[src/rtl/reg_port_sequencer.sv]
// Single-port register file sequencer: arbitrates writeback vs operand reads.
// Optional RF_ZERO_REG_EN hardwires register 0 to zero.
module reg_port_sequencer (
  input  logic        clk,
  input  logic        rst_n,
  input  logic        rd_req,
  output logic        rd_ready,
  input  logic [4:0]  rs_a,
  input  logic [4:0]  rs_b,
  output logic        op_valid,
  output logic [31:0] op_a,
  output logic [31:0] op_b,
  input  logic        wb_req,
  input  logic [4:0]  wb_sel,
  input  logic [31:0] wb_data,
  output logic        wb_ack,
  output logic [4:0]  rf_sel,
  output logic        rf_read_write,
  output logic        rf_enable,
  output logic [31:0] rf_data_in,
  input  logic [31:0] rf_data_out
);

`ifdef RF_ZERO_REG_EN
  localparam bit ZeroEn = 1'b1;
`else
  localparam bit ZeroEn = 1'b0;
`endif

  typedef enum logic [2:0] {
    IDLE,
    WRITE,
    RD_A,
    RD_B,
    CAP
  } state_e;

  state_e      state_q, state_d;
  logic [4:0]  wb_sel_q, wb_sel_d;
  logic [31:0] wb_data_q, wb_data_d;
  logic [4:0]  rs_a_q, rs_a_d;
  logic [4:0]  rs_b_q, rs_b_d;
  logic [31:0] op_a_q, op_a_d;
  logic [31:0] op_b_q, op_b_d;
  logic        op_valid_q, op_valid_d;
  logic        zero_a, zero_b, zero_wb;

  assign zero_a  = ZeroEn && (rs_a_q == 5'd0);
  assign zero_b  = ZeroEn && (rs_b_q == 5'd0);
  assign zero_wb = ZeroEn && (wb_sel_q == 5'd0);

  always_ff @(posedge clk or negedge rst_n) begin
    if (!rst_n) begin
      state_q    <= IDLE;
      wb_sel_q   <= '0;
      wb_data_q  <= '0;
      rs_a_q     <= '0;
      rs_b_q     <= '0;
      op_a_q     <= '0;
      op_b_q     <= '0;
      op_valid_q <= 1'b0;
    end else begin
      state_q    <= state_d;
      wb_sel_q   <= wb_sel_d;
      wb_data_q  <= wb_data_d;
      rs_a_q     <= rs_a_d;
      rs_b_q     <= rs_b_d;
      op_a_q     <= op_a_d;
      op_b_q     <= op_b_d;
      op_valid_q <= op_valid_d;
    end
  end

  always_comb begin
    state_d    = state_q;
    wb_sel_d   = wb_sel_q;
    wb_data_d  = wb_data_q;
    rs_a_d     = rs_a_q;
    rs_b_d     = rs_b_q;
    op_a_d     = op_a_q;
    op_b_d     = op_b_q;
    op_valid_d = 1'b0;
    unique case (state_q)
      IDLE: begin
        if (wb_req) begin
          wb_sel_d  = wb_sel;
          wb_data_d = wb_data;
          state_d   = WRITE;
        end else if (rd_req) begin
          rs_a_d  = rs_a;
          rs_b_d  = rs_b;
          state_d = RD_A;
        end
      end
      WRITE: state_d = IDLE;
      RD_A:  state_d = RD_B;
      // file output now holds the rs_a read issued in RD_A
      RD_B: begin
        op_a_d  = zero_a ? 32'h0 : rf_data_out;
        state_d = CAP;
      end
      CAP: begin
        op_b_d     = zero_b ? 32'h0 : rf_data_out;
        op_valid_d = 1'b1;
        state_d    = IDLE;
      end
      default: state_d = IDLE;
    endcase
  end

  always_comb begin
    rf_sel        = 5'd0;
    rf_read_write = 1'b0;
    rf_enable     = 1'b0;
    rf_data_in    = 32'h0;
    wb_ack        = 1'b0;
    unique case (state_q)
      WRITE: begin
        rf_sel        = wb_sel_q;
        rf_read_write = 1'b1;
        rf_enable     = !zero_wb;
        rf_data_in    = wb_data_q;
        wb_ack        = 1'b1;
      end
      RD_A: begin
        rf_sel    = rs_a_q;
        rf_enable = 1'b1;
      end
      RD_B: begin
        rf_sel    = rs_b_q;
        rf_enable = 1'b1;
      end
      default: ;
    endcase
  end

  assign rd_ready = (state_q == IDLE) && !wb_req;
  assign op_valid = op_valid_q;
  assign op_a     = op_a_q;
  assign op_b     = op_b_q;

endmodule

[config.mk]
export PLATFORM = ihp-sg13g2
export DESIGN_NAME = reg_port_sequencer
export DESIGN_NICKNAME = d
export VERILOG_FILES = /design/src/rtl/reg_port_sequencer.sv
export SDC_FILE = /design/constraint.sdc
export NUM_CORES = 1
export LEC_CHECK = 0
export BUFFER_PORTS_ARGS = -buffer_cell sg13g2_buf_2
export CORE_MARGIN = 20
export CORE_UTILIZATION = 35
export CTS_BUF_LIST = sg13g2_buf_8
export DETAILED_ROUTE_END_ITERATION = 12
export HOLD_SLACK_MARGIN = 0.02
export PLACE_DENSITY = 0.65
export SYNTH_ARGS = -nofsm -noshare
export SYNTH_HDL_FRONTEND = slang
export SYNTH_SLANG_ARGS = --single-unit
[constraint.sdc]
create_clock -name clk -period 1.19 [get_ports clk]
set_input_delay 0.238 -clock clk [delete_from_list [all_inputs] [get_ports clk]]
set_output_delay 0.238 -clock clk [all_outputs]
set_load 0.01 [all_outputs]
== Word-level counts from Yosys, hierarchy flattened ==
Index checks and enable logic that the tools add are counted.

* Equality and inequality tests: 5
* Muxes and demuxes: 8
* Bitwise gates (word level): 1
* Reductions and logical operators: 6

{| class="wikitable"
|+ Operators with widths
! kind !! number
|-
| 32-bit 2-to-1 mux || 1
|-
| 5-bit one-hot mux with 3 select lines || 1
|-
| 3-bit one-hot mux with 3 select lines || 1
|-
| 3-bit by 2-bit equality test with 1-bit output (second input constant) || 2
|-
| 3-bit 2-to-1 mux || 2
|-
| 3-bit by 1-bit equality test with 1-bit output (second input constant) || 1
|-
| 3-bit equality test (second input constant) || 1
|-
| 3-bit zero test || 1
|-
| 1-bit 2-to-1 mux || 3
|-
| 3-bit != test (second input constant) || 1
|-
| 3-bit AND reduction || 1
|-
| 3-bit OR reduction || 1
|-
| 2-bit AND reduction || 1
|-
| 1-bit logical AND || 1
|-
| 1-bit zero test || 1
|-
| 1-bit inverter || 1
|}

* Flip-flop bits (word level): 115
* Bits of input ports: 83

== Depth between registers and ports, before layout ==
Gate-level depths: netlist (run 1).

* Word-level depth: 3
* Mapped depth: 5

== Worst setup path after synthesis (run 1) ==
OpenSTA, ideal clock, no wires.

* Path kind: reg-to-output
* Start: reg state_q[0]
* End: out rf_data_in[18]
* Data arrival time: 0.810 ns
* Path slack: 0.142 ns
* Cell stages (with the launch flop): 6
* Buffers on the path: 2
* Path through: dfrbpq_1 buf_16 inv_4 nor3_2 buf_8 and2_1

* Word-level cells in the longest chain between the ends: 2

{| class="wikitable"
|+ Ends and longest elaborated chain
! item !! line !! source
|-
| start: declaration || 38 || <nowiki>state_e state_q, state_d;</nowiki>
|-
| start signal: assignment || 63 || <nowiki>state_q <= state_d;</nowiki>
|-
| 3-bit by 1-bit equality test with 1-bit output || 117 || <nowiki>unique case (state_q)</nowiki>
|-
| 32-bit 2-to-1 mux || 117 ||
|-
| end: declaration || 20 || <nowiki>output logic [31:0] rf_data_in,</nowiki>
|}

Every way passes these cells.

== Worst setup path after layout (run 1) ==
* Start: reg state_q[0]
* End: out rf_data_in[26]

The elaborated chain is that of the path after synthesis.

==> results of run 1 <==
-- area by class of cell --
cell class              count  area (µm²)
fillers                  1352       12460
flip-flops and latches    115        5639
repair buffers            252        2482
inverters                   3       21.77
clock buffers              49        1156
multi-input cells         173        2647
clock inverters            13       70.76
-- kinds of logic after synthesis --
kind of cell / synth area share (%)
and+or+nand+nor: 5.461
AOI/OAI and AO/OA: 0.6185
buffers and inverters: 5.586
DFF: 64.23
muxes: 24.10
-- repair_timing --
item                                    CTS  global route
endpoints found under the setup margin   41            56
gates resized for setup                  18             5
pin swaps                                 3             2
setup buffers                             5             0
-- power groups by stage --
| stage | Sequential, µW | Clock [µW] | Combinational (µW) |
|---|---|---|---|
| 3_3_place_gp | 8600 | 0 | 4700 |
| 2_1_floorplan | 8640 | 0 | 2870 |
| 5_1_grt | 8760 | 4700 | 5420 |
| 4_1_cts | 8620 | 4490 | 5030 |
| 3_5_place_dp | 8650 | 0 | 4740 |
| 6_report | 8590 | 4430 | 5030 |
-- critical path, cell delays in order (launching register included) --
cell	delay [ps]
dfrbpq_2	210
inv_4	30
nor3_2	110
buf_8	130
buf_8	80
and2_1	90
buf_2	90
-- how the worst max path moves through the flow --
stage | start | endpoint | slack (ps) | depth (start not counted)
3_5_place_dp | state_q[0]$_DFFE_PN0P_ | op_a[30]$_DFFE_PN0P_ | 30 | 4
5_1_grt | state_q[0]$_DFFE_PN0P_ | rf_data_in[8] | -170 | 6
3_3_place_gp | state_q[0]$_DFFE_PN0P_ | op_a[22]$_DFFE_PN0P_ | 40 | 4
6_report | state_q[0]$_DFFE_PN0P_ | rf_data_in[26] | -100 | 6
4_1_cts | state_q[0]$_DFFE_PN0P_ | rf_sel[3] | -110 | 5
2_1_floorplan | state_q[0]$_DFFE_PN0P_ | rf_data_in[18] | 140 | 5
-- per-layer routing --
metal | up-vias | wire [µm] | track usage (%)
Metal5 | - | 0 | 0
Metal4 | 0 | 143 | 0.07985
Metal3 | 21 | 8429 | 10.45
Metal2 | 1530 | 10950 | 17.02
Metal1 | 1757 | - | -
-- stage by stage --
stage	hold WS (ps)	area (µm²)	util (%)
after floorplan	298.0	8771	-
after global placement	307.4	10600	43.29
after detailed placement	308.9	10600	43.32
after CTS	111.2	11980	48.94
after global routing	99.16	12020	49.10
final	131.9	12020	49.10
-- synthesized netlist by cell type --
library cell / number
buf_2: 1
dfrbpq_1: 115
and2_1: 32
buf_8: 9
buf_4: 4
nand3b_1: 1
inv_4: 1
mux2_1: 111
inv_1: 2
nor2_1: 8
nor2b_1: 3
buf_16: 4
a22oi_1: 5
nor3_2: 2
buf_1: 1
mux2_2: 5
nand2_2: 2
nand2_1: 1
nor3_1: 2
nor2_2: 1
-- placed cells by master, fill, tap and decap left out --
cell type / netlist / routed
buf_4: 4 / 9
nor3_2: 2 / 2
nor3_1: 2 / 2
nand3b_1: 1 / 1
dfrbpq_1: 115 / 112
inv_1: 2 / 15
dfrbpq_2: 0 / 3
nand2_1: 1 / 1
nor2_1: 8 / 8
nor2b_1: 3 / 3
a22oi_1: 5 / 5
buf_2: 1 / 198
buf_1: 1 / 31
mux2_1: 111 / 111
mux2_2: 5 / 5
nand2_2: 2 / 2
inv_4: 1 / 1
nor2_2: 1 / 1
and2_1: 32 / 32
buf_8: 9 / 63
-- registers in the layout (all words and copies together) (netlist names) --
name / count
op_a: 32
op_b: 32
wb_data_q: 32
rs_a_q: 5
rs_b_q: 5
wb_sel_q: 5
state_q: 3
op_valid: 1
==> impl_results.md, run 1 <==
- Cts bufs inserted: 49
- Distinct cells, synth: 20
- Total track usage: under 10%
- Final Cycle Share: 108.0%
- Hold depth: 2
- Setup repair after global routing missed its margin: yes
- Violated checks: fanout limit, setup timing
- Max cap viols: 0
- Std-Cell Rows: 41
- Post-Synthesis Mean Instance Area: 28.29 µm²
- Final worst slack: -95.46 ps
- Tap cell count: 0
- Root Driver: buf_8
- First-pass GRT wire length: 28790 µm
- Area leader, netlist: dfrbpq_1
- Drc violations: 0
- Die Footprint: around 39000 µm²
- Switching share of power: roughly 22%
- Sequential share of power: between 40% and 50%
- Largest net degree at the start of global routing: 17
- Area added between synthesis and finish: 37.01%
- Worst Hold Class: input pin to register
- Max-fanout violation count: 1
- Part of the power in combinational logic: 27.9%
- Post-detail-place hpwl: between 15000 and 20000 µm
- Fin cells: between 600 and 700
- R2R cell count: 7
- Slew HR: 90.55%
- Synth area leaders: dfrbpq_1, mux2_1, and2_1, buf_8, buf_16
- Max H-tree Level: 5
- Sw Pwr: approximately 4000 µW
- Drt total wl: slightly below 20000 µm
- I/O pin total: 189
- Clk pin slew, worst setup/hold paths: 20 ps
- Final Skew: between 5 and 6 ps
- P_leak: 0.8855 µW
- Reg-to-reg slack, setup: ~70 ps
- Antenna viol nets, final: 0
- Slew Viols, Final: 0
- Minimum clock period: 1285 ps
- Synthesized cell area: between 8000 and 9000 µm²
- # diodes: 0
- Hold worst-path end: wb_data_q[17]$_DFFE_PN0P_
- CTS tree: done
- DR pass1 iterations: 4
- HP Start: wb_data[17]
- Skew-Pair Late Insertion Delay: roughly 300 ps
- Final GP Congestion: about 0.56
- Vias in the first global route: 3803
- Share of the synthesized area in the top cell type: between 60% and 70%
- Dpl ws: approximately 31 ps
- Post-Syn Nets: approximately 390
- Clk network pwr share: approximately a quarter
- Hold buffers post-CTS: 0
- CP endpoint kind: primary output
- WP data required: between 900 and 1000 ps
- Synthesis Warnings: 1
- Vias: roughly 3300
- Status: finished with violations
- Worst ir drop on vdd: between 8 and 9 mV
- Hold Fails Final Rpt: 0
- Int Pwr: 14010 µW
- Critical path class: register to primary output
- Drt via density: between 5 and 6
- Sequential element share of the synthesized area: ~64%
- Worst-path maximum fanout: 8
- Die Y: 198.3 µm
- Layout Nets: 677
- R2r endpoint: wb_data_q[1]$_DFFE_PN0P_
- Starting Density: between 30% and 40%
- Chip width: around 200 µm
- Worst Setup Start Kind: register
- CP Data Arrival Time: ~1100 ps
- Overflow after GRT: 0
- Setup tns final: -2850 ps
- I/O Buffers: roughly 190
- Gate count after technology mapping: between 300 and 400
- Least-Margin Pin Slew: approximately 240 ps
- Max Freq: around 780 MHz
- Antenna violations before repair: 0
- Max Root-Sink Buffers: 3
- Final setup viols: 37
- RR Startpoint: state_q[0]$_DFFE_PN0P_
- Post-Place Cells: 538
- Flops & latches, synth: roughly 120
- Share of post-route cells with drive strength above 1: roughly 47%
- Core area: around 24000 µm²
- Routed wire length per instance: 32.27 µm
- Overall Power: between 15000 and 20000 µW
- Pwr/cell area: 1502 nW/µm²
- Clock Sink Count: ~120
- Initial DRC count: between 100 and 150
No activity file was read; power rests on OpenSTA's default activity.
==> inputs of run 2 (changes only) <==
--- a/config.mk
+++ b/config.mk
@@ -12,6 +12,7 @@
 export DETAILED_ROUTE_END_ITERATION = 12
 export HOLD_SLACK_MARGIN = 0.02
 export PLACE_DENSITY = 0.65
+export SETUP_SLACK_MARGIN = 0.15
 export SYNTH_ARGS = -nofsm -noshare
 export SYNTH_HDL_FRONTEND = slang
 export SYNTH_SLANG_ARGS = --single-unit
==> run 2 against run 1 <==
Effect of this change: the run still ends with fanout limit, setup timing unresolved; sequential share of layout area down 3.4 points; non-clock buffer count up 21; die area unchanged; count of clock-buffer cells in the layout unchanged; hold slack better by 2.0 ps; setup slack better by 2.3 ps; combinational power up 16%; global-route usage down 0.17 points; wire length down 0.67%; critical path type unchanged.
==> impl_results.md, run 2 (same netlist as run 1, synthesis figures left out) <==
- Antenna viol nets, final: 0 (unchanged)
- Violated checks: fanout limit, setup timing (unchanged)
- Largest net degree at the start of global routing: 17 (unchanged)
- Slowest Stage Delay on Critical Path: 230 ps (was 210 ps)
- Routed wire length per instance: 30.98 µm (was 32.27 µm)
- Antenna violations before repair: 0 (unchanged)
- Vias in the first global route: 3733 (was 3803)
- Core area: 24470 µm² (unchanged)
- Max Freq: 779.3 MHz (was 777.9 MHz)
- Root Driver: buf_8 (unchanged)
- Layout Nets: 698 (was 677)
- Final Cycle Share: 107.8% (was 108.0%)
- Most frequent CP cell: buf_2 (was buf_8)
- Grt Metal2 use: 15.93% (was 17.02%)
- Max-fanout violation count: 1 (unchanged)
- Final GP Congestion: 0.5668 (was 0.5573)
- Worst Hold Class: input pin to register (unchanged)
- # diodes: 0 (unchanged)
- DR pass1 iterations: 4 (unchanged)
- CTS tree: done (unchanged)
- Least-Margin Pin Slew: 241.4 ps (was 237.0 ps)
- Total track usage: 6.525% (was 6.697%)
- Worst hold slack: 133.8 ps (was 131.9 ps)
- Std-Cell Rows: 41 (unchanged)
- Post-Place Cells: 533 (was 538)
- Metal3 usage: 10.75% (was 10.45%)
- Max H-tree Level: 5 (unchanged)
- Setup repair after global routing missed its margin: yes (unchanged)
- Worst ir drop on vdd: 19.67 mV (was 8.433 mV)
- Die Y: 198.3 µm (unchanged)
- Status: finished with violations (unchanged)
- Drt total wl: 19390 µm (was 19520 µm)
- Slew HR: 90.37% (was 90.55%)
- Fin cells: 626 (was 605)
- CP endpoint kind: primary output (unchanged)
- Worst-path maximum fanout: 8 (unchanged)
- Area after DPL: 10530 µm² (was 10600 µm²)
- Max cap viols: 0 (unchanged)
- Final worst slack: -93.14 ps (was -95.46 ps)
- Area added between synthesis and finish: 47.77% (was 37.01%)
- I/O pin total: 189 (unchanged)
- Initial DRC count: 92 (was 109)
- CP Data Arrival Time: 1050 ps (about the same)
- Share of post-route cells with drive strength above 1: 50.64% (was 46.94%)
- First-pass GRT wire length: 28060 µm (was 28790 µm)
- Hold buffers post-CTS: 0 (unchanged)
- WP data required: 950 ps (about the same)
- Slowest CP cell: dfrbpq_2 (unchanged)
- Clock Sink Count: 115 (unchanged)
- Most frequent cells in the layout: buf_2, dfrbpq_1, mux2_1 (unchanged)
- Final Skew: 3.966 ps (was 5.138 ps)
- Minimum clock period: 1283 ps (was 1285 ps)
- P_leak: 0.8577 µW (was 0.8855 µW)
- Worst Setup Start Kind: register (unchanged)
- Drc violations: 0 (unchanged)
- Crit-path cells: inv_4 -> nor3_2 -> buf_8 -> buf_2 -> and2_1 -> buf_2 (was inv_4 -> nor3_2 -> buf_8 -> buf_8 -> and2_1 -> buf_2)
- Die Footprint: 39320 µm² (unchanged)
- Pwr/cell area: 1452 nW/µm² (was 1502 nW/µm²)
- Starting Density: 35.84% (unchanged)
- Max Root-Sink Buffers: 3 (unchanged)
- Overflow after GRT: 0 (unchanged)
- Final setup viols: 38 (was 37)
- I/O Buffers: 188 (unchanged)
- Cts bufs inserted: 49 (unchanged)
- Post-detail-place hpwl: 14600 µm (was 15320 µm)
- Clk pin slew, worst setup/hold paths: 20 ps (about the same)
- Most common cell after layout, fill and taps aside: buf_2 (unchanged)
- Drt via density: 5.335 (was 5.468)
- Skew-Pair Late Insertion Delay: 300 ps (about the same)
- Critical path class: register to primary output (unchanged)
- Final Instance Area: 12960 µm² (was 12020 µm²)
- Hold Fails Final Rpt: 0 (unchanged)
- Top Usage Layer GRT: Metal2 (unchanged)
- Slew Viols, Final: 0 (unchanged)
- Metal4 GRT Util: 0% (was 0.07985%)
- Tap cell count: 0 (unchanged)
- Vias: 3340 (was 3308)
- Chip width: 198.3 µm (unchanged)
==> run 2: changes by cell type in the layout (fill, tap and decap cells not counted), sizes merged <==
cell / delta
buf: +21
==> run 2: through the flow <==
step / utilization, % / total power [µW] / worst slack [ps] / TNS [ps]
3_5_place_dp: 43.01 / 13340 / 94.22 / 0
2_1_floorplan: - / 11520 / 172.2 / 0
3_3_place_gp: 43.01 / 13270 / 122.6 / 0
6_report: 52.95 / 18820 / -93.14 / -2736
4_1_cts: 50.44 / 18380 / -101.0 / -3171
5_1_grt: 52.95 / 19700 / -168.0 / -5712
==> run 2: timing repair <==
action / 4_1_cts / 5_1_grt
pin swaps: 10 / 3
setup buffers: 21 / 10
gates cloned: 0 / 0
gates resized for setup: 61 / 41
setup endpoints to repair: 98 / 145
hold endpoints to repair: 0 / 0
==> run 2: cell type report <==
cell class / count / area, µm²
inverter: 3 / 21.77
fill: 1260 / 11510
multi-input combinational: 173 / 2673
clock buffer: 49 / 1156
clock inverter: 13 / 70.76
timing repair buffer: 273 / 3400
sequential: 115 / 5639
==> run 2: routing by layer <==
layer / routed length, µm / vias up
Metal2: 10310 / 1523
Metal4: 246 / 0
Metal3: 8835 / 23
Metal1: - / 1794
Metal5: 0 / -
==> run 2: worst paths after layout <==
kind,start,end,slack (ps),cells after the start
worst max register to register,state_q[0]$_DFFE_PN0P_,op_a[4]$_DFFE_PN0P_,80,8
worst max-delay path,state_q[0]$_DFFE_PN0P_,rf_data_in[11],-90,6
worst min register to register,rs_a_q[2]$_DFFE_PN0P_,rs_a_q[2]$_DFFE_PN0P_,310,1
min in group asynchronous,rst_n,wb_data_q[27]$_DFFE_PN0P_,320,2
max in group asynchronous,rst_n,op_a[16]$_DFFE_PN0P_,530,3
worst min-delay path,rs_a[2],rs_a_q[2]$_DFFE_PN0P_,130,2
==> run 2: critical path: cells and delay by family, from the launching register on <==
kind	cells	cell delay, ps
AND/OR/NAND/NOR	2	190
flip-flops	1	230
buffers and inverters	4	330
==> run 2: report_power, final <==
group	switching [µW]	total, µW	internal [µW]
combinational	2090	5840	3750
clock	1350	4380	3030
sequential	686	8600	7910
==> inputs of run 3 (changes only) <==
--- a/config.mk
+++ b/config.mk
@@ -11,8 +11,9 @@
 export CTS_BUF_LIST = sg13g2_buf_8
 export DETAILED_ROUTE_END_ITERATION = 12
 export HOLD_SLACK_MARGIN = 0.02
-export PLACE_DENSITY = 0.65
+export PLACE_DENSITY = 0.67
 export SETUP_SLACK_MARGIN = 0.15
+export SKIP_CTS_REPAIR_TIMING = 1
 export SYNTH_ARGS = -nofsm -noshare
 export SYNTH_HDL_FRONTEND = slang
 export SYNTH_SLANG_ARGS = --single-unit
==> constraint.sdc (replaced) <==
create_clock -name clk -period 1.1 [get_ports clk]
set_input_delay 0.22 -clock clk [delete_from_list [all_inputs] [get_ports clk]]
set_output_delay 0.22 -clock clk [all_outputs]
set_load 0.01 [all_outputs]
==> run 3 against run 2 <==
Effect of this change: the run still ends with fanout limit, setup timing unresolved; hold slack lost 19 ps; critical endpoint is now rf_data_in[8]; critical path depth is the same; first-iteration DRC count shrank 1.1%; largest power group unchanged; count of clock-buffer cells in the layout is the same; wire length grew 2.4%; sequential power grew 8.1%; register-to-register slack lost 40 ps.
==> impl_results.md, run 3 (same netlist as run 1, synthesis figures left out) <==
- Status: finished with violations (unchanged)
- Violated checks: fanout limit, setup timing (unchanged)
- Skew-Pair Late Insertion Delay: 300 ps (about the same)
- Hold Fails Final Rpt: 0 (unchanged)
- Share of post-route cells with drive strength above 1: 49.43% (was 50.64%)
- Most frequent CP cell: buf_8 (was buf_2)
- Crit-path cells: inv_4 -> nor3_2 -> buf_8 -> buf_8 -> and2_1 -> buf_2 (was inv_4 -> nor3_2 -> buf_8 -> buf_2 -> and2_1 -> buf_2)
- Max cap viols: 0 (unchanged)
- Most frequent cells in the layout: buf_2, dfrbpq_1, mux2_1 (unchanged)
- P_leak: 0.8659 µW (was 0.8577 µW)
- Metal2 Wirelength: 11710 µm (was 10310 µm)
- Final setup viols: 40 (was 38)
- Fillcell total: 1351 (was 1260)
- Dpl ws: 25.86 ps (was 94.22 ps)
- Clock Sink Count: 115 (unchanged)
- Die Footprint: 39320 µm² (unchanged)
- Worst Setup Start Kind: register (unchanged)
- Post-detail-place hpwl: 15200 µm (was 14600 µm)
- Overflow after GRT: 0 (unchanged)
- Starting Density: 35.84% (unchanged)
- Final Skew: 4.609 ps (was 3.966 ps)
- Minimum clock period: approximately 1300 ps
- RR Startpoint: state_q[0]$_DFFE_PN0P_ (unchanged)
- Max Root-Sink Buffers: 3 (unchanged)
- DR pass1 iterations: 4 (unchanged)
- Slew Viols, Final: 0 (unchanged)
- Worst Setup EP: rf_data_in[8] (was rf_data_in[11])
- Antenna violations before repair: 0 (unchanged)
- Wire length on Metal4: 124 µm (was 246 µm)
- Metal3 wire length: 8022 µm (was 8835 µm)
- CTS tree: done (unchanged)
- Drc violations: 0 (unchanged)
- Worst-path maximum fanout: 7 (was 8)
- Max Freq: between 700 and 800 MHz
- Antenna viol nets, final: 0 (unchanged)
- Slowest CP cell: dfrbpq_2 (unchanged)
- Worst ir drop on vdd: 18.09 mV (was 19.67 mV)
- Std-Cell Rows: 41 (unchanged)
- Final Instance Area: 12410 µm² (was 12960 µm²)
- Vias in the first global route: 3727 (was 3733)
- WP data required: 880 ps (was 950 ps)
- Tap cell count: 0 (unchanged)
- Max H-tree Level: 5 (unchanged)
- Die Y: 198.3 µm (unchanged)
- Chip width: 198.3 µm (unchanged)
- Most common cell after layout, fill and taps aside: buf_2 (unchanged)
- # diodes: 0 (unchanged)
- Max-fanout violation count: 1 (unchanged)
- HP Start: wb_data[30] (was rs_a[2])
- CP Data Arrival Time: 1080 ps (was 1050 ps)
- Vias: 3292 (was 3340)
- CP endpoint kind: primary output (unchanged)
- Slew HR: 92.80% (was 90.37%)
- R2r endpoint: wb_data_q[23]$_DFFE_PN0P_ (was op_a[4]$_DFFE_PN0P_)
- Slowest Stage Delay on Critical Path: 230 ps (about the same)
- Final worst slack: -203.3 ps (was -93.14 ps)
- Area after DPL: 10540 µm² (was 10530 µm²)
- Total track usage: 6.672% (was 6.525%)
- Least-Margin Pin Slew: 180.6 ps (was 241.4 ps)
- Reg-to-reg slack, setup: 40 ps (was 80 ps)
- Layout Nets: 691 (was 698)
- Final Cycle Share: 118.5%
- Core area: 24470 µm² (unchanged)
- CP Launch Point: state_q[0]$_DFFE_PN0P_ (unchanged)
- Initial DRC count: 91 (was 92)
- Clk pin slew, worst setup/hold paths: 20 ps (about the same)
- Worst Hold Class: input pin to register (unchanged)
- Cts bufs inserted: 49 (unchanged)
- Root Driver: buf_8 (unchanged)
- Largest net degree at the start of global routing: 17 (unchanged)
- I/O pin total: 189 (unchanged)
- Final GP Congestion: 0.5535 (was 0.5668)
- Critical path class: register to primary output (unchanged)
- Drt total wl: 19860 µm (was 19390 µm)
- Drt via density: 5.318 (was 5.335)
- R2R cell count: 6 (was 8)
- Routed wire length per instance: 32.08 µm (was 30.98 µm)
- Worst hold slack: 114.4 ps (was 133.8 ps)
- Setup repair after global routing missed its margin: yes (unchanged)
- First-pass GRT wire length: 28500 µm (was 28060 µm)
- Pwr/cell area: 1599 nW/µm² (was 1452 nW/µm²)
- I/O Buffers: 188 (unchanged)
- Area added between synthesis and finish: 41.50% (was 47.77%)
## run 3: cell types whose count changed in the layout (fill, tap and decap cells not counted), sizes merged
cell,delta
buf,-7
## run 3: final cells by class
class / instances / area [µm²] / area share [%]
timing repair buffer: 266 / 2856 / 23.01
inverter: 3 / 27.22 / 0.2193
multi-input combinational: 173 / 2662 / 21.45
clock inverter: 13 / 70.76 / 0.5702
sequential: 115 / 5639 / 45.44
clock buffer: 49 / 1156 / 9.313
## run 3: metrics by stage
step / total power (µW) / TNS (ps) / instances / util (%)
after floorplan: 12460 / 0 / 310 / -
after global placement: 14340 / 0 / 536 / 43.08
after detailed placement: 14460 / 0 / 536 / 43.08
after CTS: 19360 / -8813 / 598 / 48.09
after global routing: 20750 / -10140 / 619 / 50.71
final: 19850 / -7054 / 619 / 50.71
## run 3: how the worst min path moves through the flow
stage | slack [ps] | depth (start not counted) | to
6_report | 110 | 2 | wb_data_q[30]$_DFFE_PN0P_
5_1_grt | 80 | 2 | rs_b_q[3]$_DFFE_PN0P_
4_1_cts | 100 | 2 | rs_b_q[2]$_DFFE_PN0P_
3_5_place_dp | 310 | 1 | op_a[14]$_DFFE_PN0P_
3_3_place_gp | 310 | 1 | op_a[24]$_DFFE_PN0P_
2_1_floorplan | 300 | 1 | wb_data_q[10]$_DFFE_PN0P_
## run 3: layer usage
metal   up-vias  part of all wire [%]  global-route usage (%)
Metal5        -                     0                       0
Metal4        0                  0.62                       0
Metal3       18                    40                   10.09
Metal2     1494                    59                   17.45
Metal1     1780                     -                       -
## run 3: critical path: cells and delay by family (launching register included)
| family | cells | cell delay [ps] |
|---|---|---|
| DFF | 1 | 230 |
| buffers and inverters | 4 | 340 |
| and+or+nand+nor | 2 | 210 |
## run 3: where the power goes
group          internal [µW]  total, µW  switching (µW)
Sequential              8560       9300             741
Clock                   3280       4830            1550
Combinational           3520       5710            2190
Total                  15400      19800            4480
